[src/rtl/uart_frame_sequencer.sv]
// Streams one capture frame (sync, length, samples, checksum) into the
// byte-wide UART transmitter using its enable/write handshake.
module uart_frame_sequencer #(
    parameter int         N_SAMPLES   = 256,
    parameter int         ADDR_W      = 8,
    parameter logic [7:0] SYNC0       = 8'hAA,
    parameter logic [7:0] SYNC1       = 8'h55,
    parameter int         ACK_TIMEOUT = 8
) (
    input  logic              clk,
    input  logic              rst,
    input  logic              start,
    output logic              busy,
    output logic              done,
    output logic              retry,
    output logic [ADDR_W-1:0] mem_addr,
    input  logic [7:0]        mem_data,
    output logic              tx_enable,
    output logic [7:0]        tx_data,
    input  logic              tx_write
);

    localparam int IW = $clog2(N_SAMPLES + 4) + 1;
    localparam int CW = $clog2(ACK_TIMEOUT) + 1;

    localparam logic [IW-1:0] I_SY1  = IW'(1);
    localparam logic [IW-1:0] I_LEN  = IW'(2);
    localparam logic [IW-1:0] I_S0   = IW'(3);
    localparam logic [IW-1:0] I_SL   = IW'(N_SAMPLES + 2);
    localparam logic [IW-1:0] I_LAST = IW'(N_SAMPLES + 3);
    localparam logic [7:0]    LEN_B  = 8'((N_SAMPLES - 1) % 256);
    localparam logic [CW-1:0] TO_END = CW'(ACK_TIMEOUT - 1);

    typedef enum logic [2:0] {
        IDLE,
        LOAD,
        SEND,
        WAIT_ACK,
        WAIT_DONE,
        FINISH
    } state_t;

    state_t        state;
    logic [IW-1:0] idx;
    logic [7:0]    csum;
    logic [CW-1:0] cnt;
    logic          ram_wait;

    always_ff @(posedge clk) begin
        if (!rst) begin
            state     <= IDLE;
            busy      <= 1'b0;
            done      <= 1'b0;
            retry     <= 1'b0;
            tx_enable <= 1'b0;
            tx_data   <= 8'h00;
            mem_addr  <= '0;
            idx       <= '0;
            csum      <= 8'h00;
            cnt       <= '0;
            ram_wait  <= 1'b0;
        end else begin
            tx_enable <= 1'b0;
            done      <= 1'b0;
            retry     <= 1'b0;
            unique case (state)
                IDLE: begin
                    if (start && tx_write) begin
                        state    <= LOAD;
                        busy     <= 1'b1;
                        idx      <= '0;
                        csum     <= 8'h00;
                        mem_addr <= '0;
                        ram_wait <= 1'b0;
                    end
                end
                LOAD: begin
                    unique case (1'b1)
                        (idx == '0): begin
                            tx_data <= SYNC0;
                            state   <= SEND;
                        end
                        (idx == I_SY1): begin
                            tx_data <= SYNC1;
                            state   <= SEND;
                        end
                        (idx == I_LEN): begin
                            tx_data <= LEN_B;
                            state   <= SEND;
                        end
                        (idx == I_LAST): begin
                            tx_data <= csum;
                            state   <= SEND;
                        end
                        default: begin
                            // first cycle covers the synchronous RAM latency
                            if (!ram_wait) begin
                                ram_wait <= 1'b1;
                            end else begin
                                ram_wait <= 1'b0;
                                tx_data  <= mem_data;
                                state    <= SEND;
                            end
                        end
                    endcase
                end
                SEND: begin
                    tx_enable <= 1'b1;
                    cnt       <= '0;
                    state     <= WAIT_ACK;
                end
                WAIT_ACK: begin
                    if (!tx_write) begin
                        state <= WAIT_DONE;
                    end else if (cnt == TO_END) begin
                        retry <= 1'b1;
                        state <= SEND;
                    end else begin
                        cnt <= cnt + 1'b1;
                    end
                end
                WAIT_DONE: begin
                    if (tx_write) begin
                        if (idx >= I_LEN && idx <= I_SL)
                            csum <= csum + tx_data;
                        if (idx == I_LAST) begin
                            state <= FINISH;
                        end else begin
                            idx <= idx + 1'b1;
                            // hold the last sample address; never wrap
                            if (idx >= I_S0 && idx < I_SL)
                                mem_addr <= mem_addr + 1'b1;
                            state <= LOAD;
                        end
                    end
                end
                FINISH: begin
                    done  <= 1'b1;
                    busy  <= 1'b0;
                    state <= IDLE;
                end
                default: state <= IDLE;
            endcase
        end
    end

endmodule

[config.mk]
export PLATFORM = asap7
export DESIGN_NAME = uart_frame_sequencer
export DESIGN_NICKNAME = d
export VERILOG_FILES = /design/src/rtl/uart_frame_sequencer.sv
export SDC_FILE = /design/constraint.sdc
export NUM_CORES = 1
export LEC_CHECK = 0
export BUFFER_PORTS_ARGS = -buffer_cell BUFx2_ASAP7_75t_R
export CORE_MARGIN = 2
export CORE_UTILIZATION = 42
export CORNER = BC
export CTS_CLUSTER_SIZE = 24
export DETAILED_ROUTE_END_ITERATION = 8
export PLACE_DENSITY = 0.72
export SLEW_MARGIN = 40
export SYNTH_ARGS = -nofsm -noshare
export SYNTH_HDL_FRONTEND = slang
export SYNTH_SLANG_ARGS = --single-unit
export TNS_END_PERCENT = 100
[constraint.sdc]
# times in ps, capacitances in fF
create_clock -name clk -period 320 [get_ports clk]
set_clock_uncertainty 5 [all_clocks]
set_input_delay 16 -clock clk [delete_from_list [all_inputs] [get_ports clk]]
set_output_delay 16 -clock clk [all_outputs]
set_load 2 [all_outputs]
Yosys cells after proc, flatten, opt, wreduce, memory -nomap -nowiden. Cells that the tools add are included.

$add $sub $neg: 4. Order comparisons: 4. Equality and inequality tests: 19. Multiplexer cells: 34. Reduce and logical (&&, ||, !) cells: 20.

Operators by type and width (count): two-way mux 8 bit (7); case mux 8 bit (2 select lines) (2); case mux 8 bit (4 select lines) (1); two-way mux 10 bit (3); two-way mux 3 bit (7); >= comparator 10 x 2 -> 1 bit (second input constant) (2); case mux 10 bit (2 select lines) (1); != test 2 bit (second input constant) (8); case mux 3 bit (5 select lines) (1); AND reduction 4 bit (3); adder 10 x 1 -> 10 bit (second input constant) (1); equality test 10 x 1 -> 1 bit (second input constant) (1); equality test 10 x 2 -> 1 bit (second input constant) (1); equality test 10 x 9 -> 1 bit (second input constant) (1); less-or-equal comparator 10 x 9 -> 1 bit (second input constant) (1); zero test 10 bit (1); < comparator 10 x 9 -> 1 bit (second input constant) (1); AND reduction 3 bit (3); adder 8 x 1 -> 8 bit (second input constant) (1); adder 8 bit (1); two-way mux 4 bit (2); case mux 4 bit (2 select lines) (1); nonzero test 2 bit (4); two-way mux 1 bit (7); other kinds (13) (20).

Register bits: 46. Input bits: 12. Output and inout port bits: 20. Logic and storage cells: 92.

Longest topological paths before layout. Gate-level depths: netlist of the first run.

Depth in word-level cells: 6. Mapped depth: 9. Gate-level depth less buffers: 9.

Worst setup path before layout of the first run. Ideal clock, no wire load.

Path kind: flip-flop to flip-flop. Start point: reg tx_data[0]. End point: reg csum[7]. Setup time: 15.1 ps. Arrival time: 231.9 ps. Required time: 299.9 ps. Setup slack: 68.0 ps. Cell stages (with the launch flop): 10. Buffers on the path: 0. Clock period less this slack: 252.0 ps. Path through: DFFHQNx1 > OR2x2 > FAx1 > FAx1 > MAJx2 > OA221x2 > OR2x2 > XNOR2x2 > AND3x1 > AO21x1.

Word-level cells in the longest chain between the ends: 4.

RTL lines: start: declaration (line 19) `output logic [7:0] tx_data,`; start signal: assignment (line 92) `tx_data <= csum;`; start signal: assignment (line 101) `tx_data <= mem_data;`; adder 8 bit (line 125) `csum <= csum + tx_data;`; two-way mux 8 bit (line 124) `if (idx >= I_LEN && idx <= I_SL)`; two-way mux 8 bit (line 123) `if (tx_write) begin`; case mux 8 bit (2 select lines) (line 66) `unique case (state)`; end signal: assignment (line 125); end: declaration (line 45) `logic [7:0] csum;`.

Every way passes these cells. The select of a mux whose other input is x is not followed. A chain may end at the register's enable or synchronous reset.

Final worst setup path of the first run.
Start point: reg idx[0]. End point: reg tx_data[5].

Word-level cells in the longest chain between the ends: 3. Elaborated cells between the ends (all ways): 7. Those cells by class: eq/ne: 3; mux: 1; reduce/logical: 3.

RTL lines: start: declaration (line 44) `logic [IW-1:0] idx;`; start signal: assignment (line 129) `idx <= idx + 1'b1;`; equality test 10 x 1 -> 1 bit, or another cell as far along (line 83) `(idx == I_SY1): begin`; nonzero test 5 bit (no source line); AND reduction 2 bit (no source line).

Parallel ways exist; a longest one is shown, timed or not.

==> run metrics, run 1 <==
Slew @ Worst Pin 82.1 ps; clock sinks 46; gpl congestion roughly 0.54; Tot Pwr between 500 and 600 uW; DIE WIDTH about 14 um; CP endpoint tx_data[5]; TritonRoute pass-1 iters 4; Mapped Avg Cell Area 0.126 um2; WS Path Type reg2reg; synthesized-area fraction occupied by adder cells 0.0167; Die H around 14 um; Netlist cell types 46; global route overflow 0; sequential-to-total area share from yosys stat 0.333; top_reg_cell synth DFFHQNx1; first-pass GRT wire length approximately 1200 um; synthesis-to-finish area growth 10.8%; Starting DRT DRC Count 47; final core occ 0.485; Port-buffer cells 31; global-route usage over all layers 0.0478; Cell Pwr Density around 12000 mW/mm2; die footprint about 190 um2; NumNets Final 366; final hold violation count 0; post-synthesis compound-gate area fraction 0.255; min Tclk post-route 262 ps; syn_nets ~330; I/O pins 32; CTS tree built; drt drc 0; Worst Hold Class in2reg; worst r2r dst tx_data[5]; Syn. warnings 1; diode count 0; ys async rst share 0; RR Startpoint idx[0]; total negative slack 0 ps; hpwl dp 550 um; via count roughly 2900; Worst VDD drop roughly 4000 uV; crit end category flop; max_slew headroom 0.744; fin crit share 0.819; pin count of the biggest net entering global routing 33; core area 91.9 um2; P_leak roughly 0.028 uW; M2 wire length between 300 and 400 um; Num CTS Buffers 5; Clock Tree Root BUFx2; R2R Setup Slk ~58 ps; xor and xnor fraction of the mapped netlist area 0.0532; CTS resizes 0; Gate Count Post-Synth 320; final slew viol count 0; H-tree depth 2; simple-gate share of the synthesized area 0.246; Antenna Nets Post-Route 0; main combinational cell family by area after synthesis compound AO/OA/AOI/OAI gates; #FFs+latches synth between 40 and 50; max frequency around 3.8 GHz; status complete, no violations; share of layout cells above drive strength 1 0.343; number of global-route vias before repair about 2600; M3 WL between 300 and 400 um; clock latency on the worst-skew pair roughly 40 ps; Required @ worst endpoint between 300 and 400 ps; Worst Setup SP idx[0]; clock tree buffer depth 2; RSZ-0062 raised after global routing no; Critical Path AT between 200 and 300 ps; row count 35; Worst R2R Path Depth 6; total routed wirelength 743 um; Clock transition at path regs between 30 and 40 ps; Max Cap Viol 0; Setup crit start kind flop; cell area after synthesis ~40 um2; Final Setup Violations 0; Worst Path Max Fanout 11; M4 WL 54 um; Initial Util 0.438; drt wl/cell 1.76 um; vias per inst a little under 7
[worst min path at each step]
stage	startpoint	end	slack, ps	cells past startpoint
finish	mem_data[7]	tx_data[7]	2	3
global route	mem_data[7]	tx_data[7]	0.7	3
CTS	mem_data[3]	tx_data[3]	0.4	3
detailed placement	cnt[2]	cnt[2]	31	1
global placement	cnt[2]	cnt[2]	31	1
floorplan	mem_data[0]	tx_data[0]	18	2
[timing repair]
action,4_1_cts,5_1_grt
hold buffers,8,2
hold endpoints to repair,4,2
setup buffers,0,0
[area by class of cell]
cell class,instances,area (um2)
multi-input combinational,205,23.0
tap,70,2.04
clock buffer,8,0.787
sequential,46,13.4
timing repair buffer,42,3.08
fill,473,47.3
inverter,52,2.29
[cells in the mapped netlist, types with 3 or more instances]
cell      number  area share
OA211x2       11       0.032
NOR2x1         8       0.017
AO21x1        19       0.041
XNOR2x2        8       0.032
BUFx3          5       0.011
AO22x1         8       0.026
AND2x2        20       0.043
AOI22x1        4       0.014
INVx1         51       0.055
AO32x1         5       0.014
BUFx2          7       0.013
OA21x2         6       0.015
OAI21x1        8       0.023
AOI21x1        9       0.026
AOI221x1       4       0.020
OR4x1          4       0.010
AND3x2         3      0.0076
OR3x1         12       0.026
NAND2x1       12       0.026
NAND3x1        3       0.012
OR2x2          6       0.013
AOI211x1       3       0.013
XOR2x1         4       0.017
AND4x1         4       0.010
AND3x1        21       0.046
DFFHQNx1      46        0.33
AND5x1         3      0.0087
[cell usage in the layout, fill, tap and decap left out, types with 6 or more instances in the layout]
master    count
OA21x2        6
DFFHQNx1     46
AND2x2       20
OA211x2      11
AO21x1       19
OR3x1        12
BUFx2        47
AOI21x1       9
AND3x1       21
OAI21x1       8
OR2x2         6
AO22x1        8
NAND2x1      12
XNOR2x2       8
INVx1        51
NOR2x1        8
[through the flow]
stage | area (um2) | worst slack (ps) | std cells | hold WS (ps)
detailed placement | 43.1 | 58.9 | 405 | 31.4
finish | 44.6 | 57.9 | 423 | 2.14
global route | 44.6 | 47.8 | 423 | 0.684
floorplan | 40.3 | 68.0 | 320 | 18.2
CTS | 44.4 | 58.8 | 421 | 0.388
global placement | 43.1 | 63.2 | 405 | 31.0
[flip-flops by register name (all words and copies together), names as in the netlist]
register	count
busy	1
cnt	4
csum	8
done	1
idx	10
mem_addr	8
ram_wait	1
retry	1
state	3
tx_data	8
tx_enable	1
[routing by layer]
metal | global-route usage | vias to the layer above | part of all wire
M1 | - | 1160 | -
M7 | 0 | - | 0
M3 | 0.0891 | 130 | 0.46
M6 | 0 | 0 | 0
M5 | 0.0124 | 0 | 0.024
M4 | 0.0158 | 20 | 0.073
M2 | 0.115 | 1562 | 0.44
[cells by family after synthesis]
logic type,Yosys count
AOI/OAI and AO/OA,85
xor gates and xnor gates,13
adders and majority gates,4
buffers and inverters,69
DFF,46
and+or+nand+nor,103
[power breakdown]
group	internal [uW]	leakage [uW]	switching, uW
registers	242	0.00756	26.5
clock network	53.9	0.000576	71.2
logic	65.1	0.0195	75.0
[critical path: stages, from the launching register on]
cell	delay, ps
DFFHQNx1	62
NOR2x1	21
XNOR2x2	29
NAND3x1	38
AO21x1	49
AO21x1	25
OA211x2	22
Note: power is estimated with default switching activity, not from simulation.
==> run 2: changes to the inputs <==
--- a/config.mk
+++ b/config.mk
@@ -5,6 +5,7 @@
 export SDC_FILE = /design/constraint.sdc
 export NUM_CORES = 1
 export LEC_CHECK = 0
+export ABC_AREA = 1
 export BUFFER_PORTS_ARGS = -buffer_cell BUFx2_ASAP7_75t_R
 export CORE_MARGIN = 2
 export CORE_UTILIZATION = 42
==> constraint.sdc (replaced) <==
# times in ps, capacitances in fF
create_clock -name clk -period 260 [get_ports clk]
set_clock_uncertainty 5 [all_clocks]
set_input_delay 13 -clock clk [delete_from_list [all_inputs] [get_ports clk]]
set_output_delay 13 -clock clk [all_outputs]
set_load 2 [all_outputs]
==> run 2 against run 1 <==
Against the previous run:
- combinational power about the same
- largest cell class unchanged
- non-clock buffer count up 9
- wire length up 13%
==> run metrics, run 2 <==
fin cells 521 (+23%); Num CTS Buffers 5 (unchanged); Mapped Avg Cell Area 0.118 um2 (-6.0%); Worst path most repeated cell NAND2x1; #FFs+latches synth 46 (unchanged); Critical-path top delay cell DFFHQNx1; Starting DRT DRC Count 62 (+32%); clock tree buffer depth 2 (unchanged); Worst Setup SP csum[0]; diode count 0 (unchanged); first-pass GRT wire length 1410 um (+14%); # hold bufs at CTS 15 (+7); drt drc 0 (unchanged); Sequential Power Share 0.503 (about the same); die footprint 212 um2 (+11%); crit end category flop; M2 wire length 344 um (+5.2%); DIE WIDTH 14.5 um (+5.5%); M3 WL 413 um (+20%); CP endpoint csum[7]; Worst path depth 10 (+4); status complete, no violations; Buffers & Inverters on Critical Path 2 (+2); Setup crit start kind flop; Port-buffer cells 31 (unchanged); max reg flops 10 (unchanged); sequential-to-total area share from yosys stat 0.287 (-0.0460); GR Layer Usage M4 0.0169 (+0.00114); simple-gate share of the synthesized area 0.332 (+0.0860); M3 Use GR 0.100 (+0.0114); Final Setup Violations 0 (unchanged); Initial Util 0.434 (-0.00377); Top delay family on crit path adder cells; CTS tree built; worst-path cell chain INVx1, NAND2x1, FAx1, FAx1, INVx1, NAND3x1, NAND3x1, NAND2x1, NAND2x1, AOI21x1; RSZ-0062 raised after global routing no; Worst VDD drop 4450 uV (+8.4%); top_reg_cell synth DFFHQNx1; R2R Setup Slk 21 ps (-37 ps); core area 107 um2 (+17%); Layout fillers 592 (+25%); row count 38 (+8.6%); clock latency on the worst-skew pair 43 ps (about the same); clock power share 0.255 (+0.020); M4 WL 59 um (+9.3%); xor and xnor fraction of the mapped netlist area 0.0481 (-0.00516); P_leak 0.0317 uW (+15%); cell area after synthesis 46.7 um2 (+16%); most numerous cell in the Yosys netlist INVx1; WS Path Type reg2reg; slowest stage delay, CP 45 ps (-17 ps); fin crit share 0.918 (+0.0986); most common cell after layout, fill and taps aside INVx1; total negative slack 0 ps (unchanged); I/O pins 32 (unchanged); commonest cells after routing, fill and taps aside INVx1, NAND2x1, BUFx2, NOR2x1, DFFHQNx1; CTS resizes 0 (unchanged); Syn. warnings 1 (unchanged); min Tclk post-route 239 ps (-23.5 ps); H-tree depth 2 (unchanged); main combinational cell family by area after synthesis simple AND/OR/NAND/NOR gates; global route overflow 0 (unchanged); Max Cap Viol 0 (unchanged); TritonRoute pass-1 iters 2 (-2); Slew @ Worst Pin 95.4 ps (+13.3 ps); Worst Hold Class in2reg; Clock transition at path regs 31 ps (about the same); Clock Tree Root BUFx2; Top reg by flops idx; synthesized-area fraction occupied by adder cells 0.0116 (-0.00511); Die H 14.5 um (+5.5%); Critical Path AT 263 ps (-27 ps); Netlist cell types 35 (-24%); Antenna Nets Post-Route 0 (unchanged); post-synthesis compound-gate area fraction 0.228 (-0.0271); final hold violation count 0 (unchanged); worst r2r dst csum[7]; synthesis-to-finish area growth 12.5%; Yosys top cell area share 0.287 (-0.0460); pin count of the biggest net entering global routing 21 (-36%); Worst R2R Path Depth 10 (+4); Pint 385 uW (+6.7%); syn_nets 409 (+22%); drt wl/cell 1.61 um (-8.5%); placed cells 498 (+23%); final slew viol count 0 (unchanged); largest cells by area after synthesis DFFHQNx1, NAND2x1, AOI21x1, NOR2x1, OAI21x1; max frequency 4.19 GHz (+9.8%); clock sinks 46 (unchanged); max_slew headroom 0.702 (-0.0417); Cell Pwr Density 10800 mW/mm2 (-9.7%); global route hottest layer M2; largest area contributor in the netlist DFFHQNx1; RR Startpoint csum[0]; NumNets Final 458 (+25%); post-CTS setup repair buffer count 0 (unchanged); ys async rst share 0 (unchanged); Worst Path Max Fanout 3 (-8); Required @ worst endpoint 284 ps (-63 ps); global-route usage over all layers 0.0497 (+0.00190); Gate Count Post-Synth 395 (+23%); total routed wirelength 837 um (+13%); commonest cells in the netlist INVx1, NAND2x1, NOR2x1; vias per inst 6.13 (-9.7%); M2 usage 0.112 (-0.00306); share of layout cells above drive strength 1 0.234 (-0.109); hpwl dp 644 um (+17%); Gate power share 0.242 (-0.021); via count 3193 (+11%); Switch Pwr 182 uW (+5.5%); number of global-route vias before repair 3061 (+17%); gpl congestion 0.538 (-0.94%); switch share 0.321 (-0.00243)
==> run 2: power groups by stage <==
| stage | clock (uW) | sequential, uW | combinational (uW) |
|---|---|---|---|
| after floorplan | 0 | 295 | 113 |
| after global placement | 0 | 296 | 132 |
| after detailed placement | 0 | 296 | 133 |
| after CTS | 146 | 285 | 138 |
| after global routing | 154 | 286 | 145 |
| final | 145 | 285 | 137 |
==> run 2: worst register-to-register path: cells and delay by family, from the launching register on <==
family,cells,stage delay [ps]
AND/OR/NAND/NOR,5,62
flip-flops,1,45
AO/OA/AOI/OAI,1,10
buffers and inverters,2,34
adder cells (fa/ha/maj),2,70
==> run 2: kinds of logic (layout without fill, tap and decap cells) <==
logic type      after synthesis  count (layout)
compound gates               92              92
xor+xnor                     14              14
fa+ha+maj                     3               3
buf+inv                      85             135
flops                        46              46
simple gates                155             155
==> run 2: area by class of cell <==
type / instances / area (um2) / area share
Clock buffer: 8 / 0.714 / 0.0136
Inverter: 76 / 3.47 / 0.0661
Sequential cell: 46 / 13.4 / 0.255
Timing Repair Buffer: 51 / 3.79 / 0.0722
Tap cell: 76 / 2.22 / 0.0422
Multi-Input combinational cell: 264 / 28.9 / 0.551
==> run 2: routing by layer <==
layer | part of all wire | up-vias
M7 | 0 | -
M6 | 0 | 0
M5 | 0.023 | 0
M4 | 0.070 | 19
M3 | 0.49 | 113
M2 | 0.41 | 1735
M1 | - | 1326
==> run 2: worst min-delay path by stage <==
stage / startpoint / slack [ps] / to / depth (start not counted)
2_1_floorplan: tx_write / 8 / retry / 1
3_3_place_gp: tx_write / 28 / retry / 2
3_5_place_dp: tx_write / 28 / retry / 2
4_1_cts: mem_data[7] / 0.1 / tx_data[7] / 6
5_1_grt: mem_data[7] / 0.6 / tx_data[7] / 6
6_report: mem_data[7] / 1 / tx_data[7] / 6
==> run 2: per-stage QoR <==
stage          area [um2]  hold WS, ps  setup slack, ps  utilization  power (uW)
6_report             52.5         1.18             21.4        0.489         567
5_1_grt              52.5        0.564             9.64        0.489         585
4_1_cts              52.5        0.120             22.5        0.489         570
3_5_place_dp         50.7         27.7             24.5        0.472         429
3_3_place_gp         50.7         27.6             28.1        0.472         428
2_1_floorplan        46.7         8.13             31.2            -         409
==> run 3: changes to the inputs <==
==> constraint.sdc (replaced) <==
# times in ps, capacitances in fF
create_clock -name clk -period 231 [get_ports clk]
set_clock_uncertainty 5 [all_clocks]
set_input_delay 11.55 -clock clk [delete_from_list [all_inputs] [get_ports clk]]
set_output_delay 11.55 -clock clk [all_outputs]
set_load 2 [all_outputs]
==> run 3 against run 2 <==
Against the previous run:
- sequential share of layout area fell by 0.67 points
- non-clock buffer count rose by 17
- flip-flop and latch count did not move
- combinational power rose by 16%
- global-route usage fell by 0.090 points
- critical endpoint is now tx_data[5]
- largest power group unchanged
==> run metrics, run 3 (synthesis results as in run 2) <==
status complete, no violations; fin crit share 0.951 (+0.0334); hpwl dp 657 um (+2.0%); Antenna Nets Post-Route 0 (unchanged); diode count 0 (unchanged); Worst VDD drop 4410 uV (-0.90%); Top reg by flops idx; Critical Path AT 258 ps (-5 ps); crit end category flop; max_slew headroom 0.783 (+0.0809); Setup crit start kind flop; Cell Pwr Density 12100 mW/mm2 (+12%); Slew @ Worst Pin 69.5 ps (-25.9 ps); Clock transition at path regs 32 ps (+2 ps); first-pass GRT wire length 1390 um (-1.6%); Critical-path top delay cell DFFHQNx2; Num CTS Buffers 5 (unchanged); Starting DRT DRC Count 55 (-11%); clock latency on the worst-skew pair 41 ps (about the same); global route overflow 0 (unchanged); total routed wirelength 821 um (-1.9%); P_leak 0.0334 uW (+5.5%); min Tclk post-route 220 ps (-18.9 ps); die footprint 212 um2 (unchanged); final slew viol count 0 (unchanged); Port-buffer cells 31 (unchanged); Top delay family on crit path simple AND/OR/NAND/NOR gates; core area 107 um2 (unchanged); pin count of the biggest net entering global routing 14 (-33%); TritonRoute pass-1 iters 3 (+1); slowest stage delay, CP 57 ps (+12 ps); clock tree buffer depth 2 (unchanged); post-CTS setup repair buffer count 0 (unchanged); Buffers & Inverters on Critical Path 2 (unchanged); worst-path cell chain NAND2x1, NOR2x1, NAND3x1, NAND2x1, OA21x2, BUFx3, OAI21x1, NOR2x1, BUFx2; total negative slack 0 ps (unchanged); max reg flops 10 (unchanged); global-route usage over all layers 0.0488 (-0.000903); drt wl/cell 1.53 um (-5.0%); H-tree depth 2 (unchanged); RSZ-0062 raised after global routing no; max frequency 4.55 GHz (+8.6%); M3 WL 408 um (-1.2%); number of global-route vias before repair 3117 (+1.8%); Required @ worst endpoint 269 ps (-15 ps); most common cell after layout, fill and taps aside INVx1; commonest cells after routing, fill and taps aside INVx1, BUFx2, NAND2x1, NOR2x1, DFFHQNx1; hold slack 1.68 ps (+0.502 ps); DIE WIDTH 14.5 um (unchanged); pre-CTS WS 16.4 ps (-8.16 ps); clock sinks 46 (unchanged); Final Setup Violations 0 (unchanged); Tot Pwr 654 uW (+15%); final hold violation count 0 (unchanged); M4 WL 59 um (unchanged); Initial Util 0.434 (unchanged); share of layout cells above drive strength 1 0.264 (+0.0304); WS Path Type reg2reg; Clock Tree Root BUFx2; Worst Hold Class in2reg; top sig layer M5; final core occ 0.502 (+0.0137); I/O pins 32 (unchanged); Worst Path Max Fanout 8 (+5); Die H 14.5 um (unchanged); synthesis-to-finish area growth 15.6%; gpl congestion 0.541 (+0.65%); row count 38 (unchanged); CTS tree built; vias per inst 5.91 (-3.5%); M2 wire length 340 um (-1.2%); via count 3181 (-0.38%); Setup WS post-layout 11.3 ps (-10.1 ps); NumNets Final 475 (+3.7%); drt drc 0 (unchanged); Max Cap Viol 0 (unchanged)
-- run 3: cell types whose count changed in the layout (fill, tap and decap cells not counted), sizes merged --
cell / before / now
BUF: 59 / 76
-- run 3: cell type report --
cell class / count / area (um2)
fillers: 578 / 53.5
multi-input cells: 264 / 28.9
flip-flops and latches: 46 / 13.4
repair buffers: 68 / 5.18
inverters: 76 / 3.47
well taps: 76 / 2.22
clock buffers: 8 / 0.787
-- run 3: path summary, 6_finish.rpt --
check	start	end	slack, ps	cells past startpoint
max	idx[8]	tx_data[5]	11	9
min reg2reg	idx[3]	idx[3]	39	1
max reg2reg	idx[8]	tx_data[5]	11	9
min	rst	idx[0]	2	3
-- run 3: through the flow --
step / instance area (um2) / std cells
finish: 54.0 / 538
global route: 54.0 / 538
CTS: 54.0 / 538
global placement: 51.6 / 508
floorplan: 46.7 / 395
detailed placement: 51.6 / 508
-- run 3: tightest hold or removal path: stages --
cell    delay (ps)
BUFx2           11
BUFx2           22
AND3x1          17
-- run 3: where the power goes --
group / internal [uW] / switching [uW] / leakage (uW)
clock network: 74.8 / 99.5 / 0.000576
logic: 64.5 / 94.5 / 0.0252
registers: 313 / 8.58 / 0.00761
total: 452 / 203 / 0.0334
-- run 3: layer usage --
layer,GRT usage,up-vias
M6,0,0
M5,0.00875,0
M3,0.101,120
M1,-,1360
M2,0.108,1682
M4,0.0171,19
M7,0,-
-- run 3: timing repair --
item                                    in CTS  in global routing
endpoints found under the hold margin       12                  0
endpoints found under the setup margin       0                  4
hold buffers                                22                  0
resized for setup                            0                  1
